**src/rtl/npu_vec_deserializer.sv**
```systemverilog
`default_nettype none
// ============================================================================
//  Module      : npu_vec_deserializer
//  Description : Packs a serial stream of signed DATA_WIDTH elements into an
//                N-element vector for the first NPU layer input. It uses a
//                valid/ready handshake on both the input and output sides.
//                It double-buffers: elements 0..N-2 of the next vector are
//                accepted while the previous vector is still held.
//  Ports       : clk, rst       - clock, synchronous active-high reset
//                s_valid/s_ready/s_data/s_last - element stream in
//                m_valid/m_ready/m_vec          - packed vector out
//                err_len        - one-cycle framing error pulse
//  Revision    : 1.0 - initial release
// ============================================================================

`ifndef DATA_WIDTH
`define DATA_WIDTH 8
`endif

module npu_vec_deserializer #(
    parameter int N          = 4,
    parameter int DATA_WIDTH = `DATA_WIDTH
) (
    input  logic                      clk,
    input  logic                      rst,
    input  logic                      s_valid,
    output logic                      s_ready,
    input  logic [DATA_WIDTH-1:0]     s_data,
    input  logic                      s_last,
    output logic                      m_valid,
    input  logic                      m_ready,
    output logic [N*DATA_WIDTH-1:0]   m_vec,
    output logic                      err_len
);

    localparam int             c_CW   = (N > 2) ? $clog2(N) : 1;
    localparam logic [c_CW-1:0] c_LAST = c_CW'(N - 1);

    logic [c_CW-1:0]                r_cnt;
    // Slots 0..N-2 only; the final element goes straight into the output.
    logic [(N-1)*DATA_WIDTH-1:0]    r_asm;
    logic [N*DATA_WIDTH-1:0]        r_vec;
    logic                           r_out_full;
    logic                           r_err;

    logic w_last_slot;
    logic w_in_xfer;
    logic w_out_xfer;

    assign w_last_slot = (r_cnt == c_LAST);

    // Only the final element needs somewhere to go; it may proceed when the
    // output register is empty or is being drained this very cycle.
    assign s_ready    = !rst && !(w_last_slot && r_out_full && !m_ready);
    assign w_in_xfer  = s_valid && s_ready;
    assign w_out_xfer = r_out_full && m_ready;

    always_ff @(posedge clk) begin
        if (rst) begin
            r_cnt      <= '0;
            r_asm      <= '0;
            r_vec      <= '0;
            r_out_full <= 1'b0;
            r_err      <= 1'b0;
        end else begin
            r_err <= 1'b0;

            // A load below overrides this clear, keeping m_valid gap-free.
            if (w_out_xfer) begin
                r_out_full <= 1'b0;
            end

            if (w_in_xfer) begin
                if (w_last_slot) begin
                    r_vec      <= {s_data, r_asm};
                    r_out_full <= 1'b1;
                    r_cnt      <= '0;
                    r_err      <= !s_last;
                end else if (s_last) begin
                    // Early last: drop the partial vector.
                    r_cnt <= '0;
                    r_err <= 1'b1;
                end else begin
                    r_cnt <= r_cnt + c_CW'(1);
                    for (int k = 0; k < N - 1; k++) begin
                        if (r_cnt == c_CW'(k)) begin
                            r_asm[k*DATA_WIDTH +: DATA_WIDTH] <= s_data;
                        end
                    end
                end
            end
        end
    end

    assign m_valid = r_out_full;
    assign m_vec   = r_vec;
    assign err_len = r_err;

endmodule

`default_nettype wire

```
**config.mk**
```make
export PLATFORM = ihp-sg13g2
export DESIGN_NAME = npu_vec_deserializer
export DESIGN_NICKNAME = d
export VERILOG_FILES = /design/src/rtl/npu_vec_deserializer.sv
export SDC_FILE = /design/constraint.sdc
export NUM_CORES = 1
export LEC_CHECK = 0
export ABC_AREA = 1
export BUFFER_PORTS_ARGS = -buffer_cell sg13g2_buf_2
export CAP_MARGIN = 5
export CORE_ASPECT_RATIO = 1.75
export CORE_MARGIN = 24
export CORE_UTILIZATION = 45
export CTS_BUF_LIST = sg13g2_buf_8
export DETAILED_ROUTE_END_ITERATION = 12
export GPL_ROUTABILITY_DRIVEN = 0
export PLACE_DENSITY = 0.68
export RECOVER_POWER = 100
export SETUP_SLACK_MARGIN = 0.5
export SLEW_MARGIN = 30
export SYNTH_ARGS = -nofsm -noshare
export SYNTH_HDL_FRONTEND = slang
export SYNTH_SLANG_ARGS = --single-unit
```
**constraint.sdc**
```tcl
create_clock -name clk -period 1.3 [get_ports clk]
set_clock_uncertainty 0.05 [all_clocks]
set_input_delay 0.195 -clock clk [delete_from_list [all_inputs] [get_ports clk]]
set_output_delay 0.195 -clock clk [all_outputs]
set_load 0.01 [all_outputs]
```
# == Word-level counts from Yosys, hierarchy flattened ==
# Cells that the tools add are included.
# W data, S select, Z words.
# op_classes
n_addsub,1
multipliers,0
div,0
magnitude_cmp,0
n_eq_ne,3
shifts,0
muxes,7
bitwise_logic,3
n_reduce_logical,15
# ops
cell,count
$reduce_and A4 Y1,3
$logic_and A1 B1 Y1,5
$mux W1,5
$eq A2 B2 Y1 const B,2
$logic_not A1 Y1,4
$mux W2,2
$not A1 Y1,3
$add A2 B1 Y2 const B,1
$eq A2 B1 Y1 const B,1
$logic_not A2 Y1,1
$reduce_and A2 Y1,1
$reduce_or A2 Y1,1
# totals
ff_bits,60
latch_bits,0
ramBits,0
romBits,0
in_bits,13
output_inout_bits,35
elab_cells,36
n_memories,0

# == Logic depth before layout (Yosys ltp) ==
# Gate-level depths: netlist (run 1).
# logic_depth
word_depth,8
depth_mapped,9
mapped_depth_nobuf,8

# == Worst setup path before layout (run 1) ==
# Ideal clock, no wire load.
# synth_timing
kind,in2reg
start,in rst
end,reg r_vec[22] (netlist: m_vec[22])
setup_ps,128
arrival_time_ps,876
t_required_ps,1122
setup_slack_ps,246
stages,7
path_buffers,2
cell_sequence,buf_2 > nor3_2 > nand2_2 > inv_4 > buf_4 > nor2_1 > nor3_2
# synth_via
elab_chain_cells,4
# synth_rtl
element,line,text
from (decl),25,"input logic rst,"
$logic_not A1 Y1,54,assign s_ready = !rst && !(w_last_slot && r_out_full && !m_ready);
$logic_and A1 B1 Y1,54,
$logic_and A1 B1 Y1,55,assign w_in_xfer = s_valid && s_ready;
$reduce_and A2 Y1 (no line),--,
to (signal assigned),75,"r_vec <= {s_data, r_asm};"
to (decl),42,logic [N*DATA_WIDTH-1:0] r_vec;
# Parallel ways exist; a longest one is shown, timed or not.
# A chain may end at the register's enable or synchronous reset.

# == Final worst setup path (run 1) ==
# layout_timing
start,reg r_cnt[0]
end,reg r_asm[4]
# layout_via
elab_chain_cells,7
elab_cells_between_ends,9
cone_classes,eq/ne (1); bitwise (1); reduce/logical (7)
# layout_rtl
element,line,text
from (decl),39,logic [c_CW-1:0] r_cnt;
from (signal assigned),84,r_cnt <= r_cnt + c_CW'(1);
$eq A2 B2 Y1,50,assign w_last_slot = (r_cnt == c_LAST);
$logic_and A1 B1 Y1 (2 in series),54,
$logic_not A1 Y1,54,
$logic_and A1 B1 Y1,54,
$logic_and A1 B1 Y1,55,
$reduce_and A4 Y1 (no line) *,--,
"to (signal, indexed assignment)",87,r_asm[k*DATA_WIDTH +: DATA_WIDTH] <= s_data;
to (decl),41,logic [(N-1)*DATA_WIDTH-1:0] r_asm;
# Mark *: on every way between the ends. The rest lies on a longest branch, timed or not.

==> metrics.txt, run 1 <==
largest net degree at the start of global routing 17; slowest CP cell dfrbpq_2; mux contribution to synthesized area 0%; syn avg cell area 16.9 um2; Simple-Gate Fraction of Synth Area 32.5%; final std cell area, no fill 6990 um2; Pre-Repair DR Iteration Count 4; Metal4 Usage GRT 0.219%; library cells used by synthesis 21; initial antenna violation count 0; final net count 451; Port Buf Inserts 47; register bit total from synthesis 60; synth cell count leaders 92 x nor2_1, 60 x dfrbpq_1, 31 x nor3_1, 17 x nor2b_1, 14 x inv_1; Leakage 258 nW; die area 23600 um2; post-synthesis compound-gate area fraction 2.22%; Final WS setup 152 ps; post-synthesis sequential area ratio 59.9%; synth top area cells dfrbpq_1 60%, nor2_1 14%, nor3_1 5.7%; detailed placement HPWL 7050 um; top cell type's share of synthesized area 59.9%; flop-to-flop setup slack 150 ps; Slew headroom 90.6%; DRC viols 0; Final ANT Viol Nets 0; cell chain of the critical path nand2_2 -> nor2_2 -> nor3_1 -> buf_8 -> nand3_1 -> buf_4 -> nand2b_1 -> nor2b_2; Setup CP Type reg -> reg; Setup-failing EPs final 0; vias in the first global route 2332; Main synth FF type dfrbpq_1; Setup crit end kind flop; hold-fix buffers at CTS 0; clk buf depth 2; Crit path buffers/inverters 2; total core area 10400 um2; Routed WL 9810 um; Hold Path Origin s_data[7]; Setup Slack @ Placement 58.1 ps; Final Critical Period 1150 ps; GR peak layer Metal2; Synth Instances 290; I/O pins 48; WP data arrival 1200 ps; Power Density 606 nW/um2; initial core utilization 47.1%; R2R Path Start r_cnt[0]; delay-heaviest family, CP simple AND/OR/NAND/NOR gates; Hold Path Class in -> reg; slew of the pin with the lowest slew margin 236 ps; period utilisation layout 88.3%; CP max FO 8; cell total after placement 409; largest family of logic cells by synthesized area simple AND/OR/NAND/NOR gates; count leader, synth nor2_1; Vias 2193; Peak VDD IR 0.00534 V; Metal2 GRT Util 15.8%; XOR/XNOR Fraction of Synth Area 0%; Root Buffer buf_8; CTS tree done; n_taps 0; status complete, but fails checks; die width 127 um; area leader, netlist dfrbpq_1; Ant. Diodes 0; WP data required 1350 ps; total number of H-tree levels 4; Util after Layout 67.1%; CTS Buf Count 17; Vias per Instance 4.86; fin cells 451; Mapped Area 4910 um2; gr ovfl total 0; YS warnings 1; Max Cap Viol 0; gr usage total 5.93%; Metal3 Use GR 8.60%; P&R area growth vs syn 42.4%; hold_ws 149 ps; final setup TNS 0 ps; Die Span Y 186 um; crit-path max cell delay 190 ps; Clock Pin Slew Worst Setup and Hold Paths 30 ps; unrepaired setup endpoints after global routing yes; Worst-Skew Late Latency 220 ps; critical path startpoint r_cnt[0]; first-pass GRT wire length 14800 um; Setup crit start kind flop; Hold Fails Final Rpt 0; DR WL/cell 21.7 um; share of layout cells above drive strength 1 33.3%; pins over their fanout limit 1; failing checks max-fanout violations; placed cell areas 5880 um2; fmax 871 MHz; Tot Pwr 4.24 mW; row count 35; Num Clock Sinks 60; max-slew violation count 0; 1st-iter DRT viols 151
[report_power, final]
part | internal (mW) | switching [mW]
registers | 2.53 | 0.00771
clock network | 0.983 | 0.564
logic | 0.0556 | 0.0983
total | 3.57 | 0.670
[what timing repair did]
action                     in CTS  in global routing
pin swaps                       8                 23
setup endpoints to repair      61                 62
setup buffers                   5                  5
resized for setup              43                 69
[sequential cells by signal, indices dropped and copies added, names as in the netlist]
name / count
m_vec: 32
r_asm: 24
r_cnt: 2
err_len: 1
m_valid: 1
[placed cells by master, fill, tap and decap left out, types with 14 or more instances in the layout]
| cell type | n |
|---|---|
| buf_1 | 50 |
| nor2b_1 | 14 |
| dfrbpq_1 | 56 |
| nor2_2 | 46 |
| buf_8 | 25 |
| tiehi | 60 |
| nor2_1 | 46 |
| nor3_2 | 32 |
| buf_2 | 22 |
| inv_1 | 27 |
[area by class of cell]
type	count	area (um2)
Clock buffer	17	401
Clock inverter	15	81.6
Fill cell	523	3430
Inverter	16	136
Multi-Input combinational cell	197	2060
Sequential cell	60	2950
Tie cell	60	435
Timing Repair Buffer	86	931
[logic make-up (layout without fill, tap and decap cells)]
family,after synthesis,count (layout)
AND/OR/NAND/NOR,185,185
AO/OA/AOI/OAI,12,12
buffers and inverters,32,134
other,1,60
flip-flops,60,60
[worst register-to-register path, stage delays in order (launching register included)]
cell,delay [ps]
dfrbpq_2,190
nand2_2,50
nor2_2,40
nor3_1,190
buf_8,150
nand3_1,100
buf_4,120
nand2b_1,40
nor2b_2,90
[path summary, 6_finish.rpt]
kind | to | cells after the start
max | r_asm[4] | 8
min | r_asm[23] | 3
max reg2reg | r_asm[4] | 8
min reg2reg | r_asm[9] | 2
[routing by layer]
| metal | share of wire, % | wire length, um |
|---|---|---|
| Metal2 | 58 | 5730 |
| Metal5 | 0 | 0 |
| Metal4 | 2.5 | 244 |
| Metal3 | 39 | 3830 |
No activity file was read; power rests on OpenSTA's default activity.
==> run 2: changes to the inputs <==
--- a/config.mk
+++ b/config.mk
@@ -5,7 +5,6 @@
 export SDC_FILE = /design/constraint.sdc
 export NUM_CORES = 1
 export LEC_CHECK = 0
-export ABC_AREA = 1
 export BUFFER_PORTS_ARGS = -buffer_cell sg13g2_buf_2
 export CAP_MARGIN = 5
 export CORE_ASPECT_RATIO = 1.75
==> run 2 against run 1 <==
Effect of this change:
- the flow still finishes with violations (max-fanout violations)
- clock-buffer cell count is the same
- fmax grew 0.57%
- routed wire length shrank 9.8%
- sequential share of layout area grew 3.5 points
- sequential power is essentially flat
- largest power group unchanged
- critical path depth shrank 4
==> metrics.txt, run 2 <==
status complete, but fails checks; failing checks max-fanout violations; Routed WL 8850 um; Simple-Gate Fraction of Synth Area 13.9%; fin cells 378; CP max FO 8; total core area 10400 um2; initial core utilization 46.8%; Vias 1844; share of layout cells above drive strength 1 12.2%; syn avg cell area 23.0 um2; Reg power frac 60.3%; slew of the pin with the lowest slew margin 309 ps; Pre-Repair DR Iteration Count 4; Die Span Y 185 um; Max Cap Viol 0; Mapped Area 4840 um2; synth cell count leaders 60 x dfrbpq_1, 60 x nor2b_1, 56 x mux2_1, 8 x buf_1, 6 x a21oi_1; most frequent cells in the layout 66 x buf_1, 60 x nor2b_1, 60 x tiehi; area leader, netlist dfrbpq_1; Power Density 653 nW/um2; CTS Buf Count 17; Metal3 routed WL 3360 um; Setup crit start kind flop; WP data required 1360 ps; cell total after placement 325; first-pass GRT wire length 13400 um; max-slew violation count 0; YS warnings 1; die area 23400 um2; library cells used by synthesis 19; die width 126 um; 1st-iter DRT viols 87; Leakage 276 nW; Final Critical Period 1140 ps; gr usage total 5.57%; Port Buf Inserts 47; max reg flops 32; Fillers 547; logic gate share of total power 3.0%; Vias per Instance 4.88; hold path depth 3; Root Buffer buf_8; Synth Instances 211; register bit total from synthesis 60; Hold Path Class in -> reg; period utilisation layout 87.8%; XOR/XNOR Fraction of Synth Area 0%; Setup-failing EPs final 0; vias in the first global route 1935; top cell type's share of synthesized area 60.7%; pins over their fanout limit 1; P&R area growth vs syn 33.1%; CTS tree done; post-synthesis sequential area ratio 60.7%; Main synth FF type dfrbpq_1; largest net degree at the start of global routing 17; total number of H-tree levels 4; synth top area cells dfrbpq_1 61%, mux2_1 21%, nor2b_1 11%; post-synthesis compound-gate area fraction 1.72%; WP data arrival 1200 ps; Clock Pin Slew Worst Setup and Hold Paths 30 ps; Worst-Skew Late Latency 220 ps; Hold Fails Final Rpt 0; n_taps 0; Num Clock Sinks 60; Peak VDD IR 0.00539 V; unrepaired setup endpoints after global routing yes; Setup crit end kind flop; final net count 378; P_sw 643 uW; DR WL/cell 23.4 um; Setup CP Type reg -> reg; Pint 3.57 mW; initial antenna violation count 0; Clk pwr share 36.7%; Util after Layout 62.3%; detailed placement HPWL 6310 um; Final ANT Viol Nets 0; commonest non-fill, non-tap cell in the layout buf_1; DRC viols 0; fmax 876 MHz; clk buf depth 2; Sw Ratio 15.3%; mux contribution to synthesized area 21.0%; Slew headroom 87.7%; Tot Pwr 4.21 mW; largest family of logic cells by synthesized area multiplexers; worst r2r path cells 4; area occupied by multi-input gates 1760 um2; Ant. Diodes 0; Register Area 2950 um2; final setup TNS 0 ps; row count 35; I/O pins 48; wire length on Metal4 161 um; WL Metal2 5320 um; gr ovfl total 0
[run 2: changes by cell type in the layout (fill, tap and decap cells not counted), moves of 16 or more]
cell,change
nor3_2,-32
nor2_1,-46
nor2b_1,+46
nor2_2,-45
buf_1,+16
mux2_1,+56
[run 2: final timing paths]
check	slack, ps	end	start
worst min register to register	260	m_vec[22]	r_asm[22]
worst max-delay path	160	r_asm[1]	r_cnt[0]
worst max register to register	160	r_asm[1]	r_cnt[0]
worst min-delay path	120	err_len	s_valid
[run 2: power by group through the flow]
stage	combinational (mW)	sequential [mW]	clock, mW
floorplan	0.0756	2.56	0
global placement	0.111	2.56	0
detailed placement	0.112	2.56	0
CTS	0.126	2.54	1.57
global route	0.144	2.54	1.65
finish	0.128	2.54	1.54
[run 2: layout make-up]
| type | instances | area share, % |
|---|---|---|
| multi-input cells | 135 | 27.4 |
| flip-flops and latches | 60 | 45.7 |
| repair buffers | 88 | 12.4 |
| clock buffers | 17 | 6.22 |
| tie cells | 60 | 6.75 |
| clock inverters | 15 | 1.27 |
| inverters | 3 | 0.253 |
[run 2: through the flow]
step / area [um2] / hold slack (ps) / setup slack, ps
floorplan: 5370 / 237 / 213
detailed placement: 5760 / 254 / 153
global placement: 5760 / 252 / 166
CTS: 6440 / 103 / 329
global route: 6450 / 114 / 128
finish: 6450 / 117 / 159
[run 2: timing repair]
action                                  4_1_cts  5_1_grt
hold buffers                                  0        0
setup buffers                                14        7
endpoints found under the setup margin       57       63
resized for setup                            18       14
pin swaps                                     2        4
[run 2: layer usage]
layer   GRT usage, %  vias to the layer above  part of all wire [%]
Metal1             -                     1019                     -
Metal2          15.7                      797                    60
Metal3          7.54                       28                    38
Metal4             0                        0                   1.8
Metal5             0                        -                     0
[run 2: kinds of logic (layout without fill, tap and decap cells)]
group           after synthesis  count (layout)
simple gates                 70              70
other cells                   1              60
mux                          56              56
flops                        60              60
compound gates                9               9
buf+inv                      15             123
[run 2: critical path, cell delays in order (launching register included)]
cell	delay [ps]
dfrbpq_2	190
buf_2	90
nor4_1	160
buf_1	310
mux2_1	230
==> run 3: changes to the inputs <==
--- a/config.mk
+++ b/config.mk
@@ -5,6 +5,7 @@
 export SDC_FILE = /design/constraint.sdc
 export NUM_CORES = 1
 export LEC_CHECK = 0
+export ABC_AREA = 1
 export BUFFER_PORTS_ARGS = -buffer_cell sg13g2_buf_2
 export CAP_MARGIN = 5
 export CORE_ASPECT_RATIO = 1.75
@@ -13,7 +14,7 @@
 export CTS_BUF_LIST = sg13g2_buf_8
 export DETAILED_ROUTE_END_ITERATION = 12
 export GPL_ROUTABILITY_DRIVEN = 0
-export PLACE_DENSITY = 0.68
+export PLACE_DENSITY = 0.78
 export RECOVER_POWER = 100
 export SETUP_SLACK_MARGIN = 0.5
 export SLEW_MARGIN = 30
==> run 3 against run 2 <==
Effect of this change:
- the run still ends with max-fanout violations unresolved
- non-clock buffer count increased by 4
- sequential power barely moved
- combinational power grew 16%
- critical path depth grew 5
- clock power about the same
- register-to-register slack about the same
- clock-buffer cell count did not move
- cell area grew 8.6%
- routed wire length is 13% higher
- sequential share of layout area is 3.5 points lower
==> metrics.txt, run 3 (synthesis results as in run 1) <==
status complete, but fails checks; Util after Layout 67.2%; critical path startpoint r_cnt[1]; Hold Path Class in -> reg; Hold Fails Final Rpt 0; detailed placement HPWL 7080 um; cell chain of the critical path nand2_2 -> nor2_2 -> nor3_2 -> nand2_1 -> buf_1 -> buf_1 -> buf_8 -> nor2_1 -> nor3_2; WP data required 1350 ps; period utilisation layout 88.7%; CTS Buf Count 17; Setup CP Type reg -> reg; clk buf depth 2; largest net degree at the start of global routing 17; Worst-Skew Late Latency 220 ps; Ant. Diodes 0; most frequent cells in the layout 63 x buf_1, 60 x tiehi, 53 x nor2_2, 53 x dfrbpq_1, 39 x nor2_1; DRC viols 0; slowest CP cell dfrbpq_2; crit-path max cell delay 190 ps; Slew headroom 91.6%; total core area 10400 um2; n_taps 0; capture point of the worst reg-to-reg path m_vec[19]; I/O pins 48; WL Metal2 5870 um; Setup crit start kind flop; P&R area growth vs syn 42.6%; Num Clock Sinks 60; CTS tree done; Die Span Y 186 um; gr usage total 6.16%; Vias 2261; initial antenna violation count 0; WP data arrival 1200 ps; vias in the first global route 2291; Power Density 602 nW/um2; Crit path buffers/inverters 3; Vias per Instance 4.95; max-slew violation count 0; 1st-iter DRT viols 109; worst r2r path cells 9; failing checks max-fanout violations; R2R Path Start r_cnt[1]; Pre-Repair DR Iteration Count 4; slew of the pin with the lowest slew margin 210 ps; Root Buffer buf_8; first-pass GRT wire length 15400 um; unrepaired setup endpoints after global routing yes; share of layout cells above drive strength 1 30.0%; Port Buf Inserts 47; WP depth 9; flop-to-flop setup slack 150 ps; initial core utilization 47.1%; die width 127 um; final setup TNS 0 ps; final net count 457; commonest non-fill, non-tap cell in the layout buf_1; Setup-failing EPs final 0; Max Cap Viol 0; delay-heaviest family, CP simple AND/OR/NAND/NOR gates; gr ovfl total 0; Leakage 258 nW; CP max FO 8; die area 23600 um2; Setup crit end kind flop; Routed WL 9990 um; CP Capture Point m_vec[19]; Final Critical Period 1150 ps; total number of H-tree levels 4; DR top layer Metal4; Peak VDD IR 0.00414 V; pins over their fanout limit 1; hold-fix buffers at CTS 0; fmax 867 MHz; Clock Pin Slew Worst Setup and Hold Paths 30 ps; Metal3 routed WL 3900 um; max reg flops 32; Final ANT Viol Nets 0; wire length on Metal4 216 um; row count 35; DR WL/cell 21.8 um
==> run 3: changes by cell type in the layout (fill, tap and decap cells not counted), moves of 4 or more <==
cell	delta
mux2_1	-56
inv_1	+10
a21oi_1	-4
nor2_2	+52
buf_16	+5
nand4_1	+8
o21ai_1	+8
nand2b_1	+7
nor2b_1	-45
nor3_1	+19
nor3_2	+23
nor2_1	+39
nand2_1	+12
==> run 3: worst reg2reg max path: cells and delay by family, from the launching register on <==
kind,cells,stage delay (ps)
buffers and inverters,3,310
flip-flops,1,190
AND/OR/NAND/NOR,6,490
==> run 3: timing repair <==
action | in CTS | in global routing
pin swaps | 20 | 20
setup buffers | 15 | 3
endpoints found under the setup margin | 61 | 67
resized for setup | 93 | 36
==> run 3: per-layer routing <==
layer / vias up / GRT usage (%)
Metal1: 1244 / -
Metal2: 974 / 17.2
Metal3: 43 / 8.46
Metal4: 0 / 0
Metal5: - / 0
==> run 3: how the worst min path moves through the flow <==
| stage | startpoint | to | slack [ps] | cells past startpoint |
|---|---|---|---|---|
| floorplan | r_asm[14] | r_asm[14] | 230 | 2 |
| global placement | r_asm[21] | r_asm[21] | 240 | 2 |
| detailed placement | r_asm[13] | r_asm[13] | 240 | 2 |
| CTS | rst | r_asm[16] | 110 | 2 |
| global route | rst | r_asm[16] | 110 | 2 |
| finish | rst | r_asm[16] | 120 | 2 |
==> run 3: layout make-up <==
type / count / area, um2
Sequential cell: 60 / 2950
Timing Repair Buffer: 92 / 1030
Clock inverter: 15 / 81.6
Clock buffer: 17 / 401
Tie cell: 60 / 435
Multi-Input combinational cell: 197 / 1990
Fill cell: 529 / 3410
Inverter: 16 / 111
==> run 3: power breakdown <==
| group | switching [mW] | total, mW | internal, mW |
|---|---|---|---|
| clock network | 0.549 | 1.53 | 0.983 |
| registers | 0.00826 | 2.54 | 2.53 |
| logic | 0.0978 | 0.148 | 0.0502 |
| total | 0.655 | 4.22 | 3.56 |
==> run 3: through the flow <==
step                      power (mW)  instances  worst slack (ps)  area, um2  hold slack [ps]
after detailed placement        2.68        407              65.9       5860              244
after global routing            4.35        457              91.0       7000              107
after CTS                       4.24        454               235       7010              107
final                           4.22        457               147       7000              118
after global placement          2.68        407              91.6       5860              241
after floorplan                 2.64        349               285       5460              230
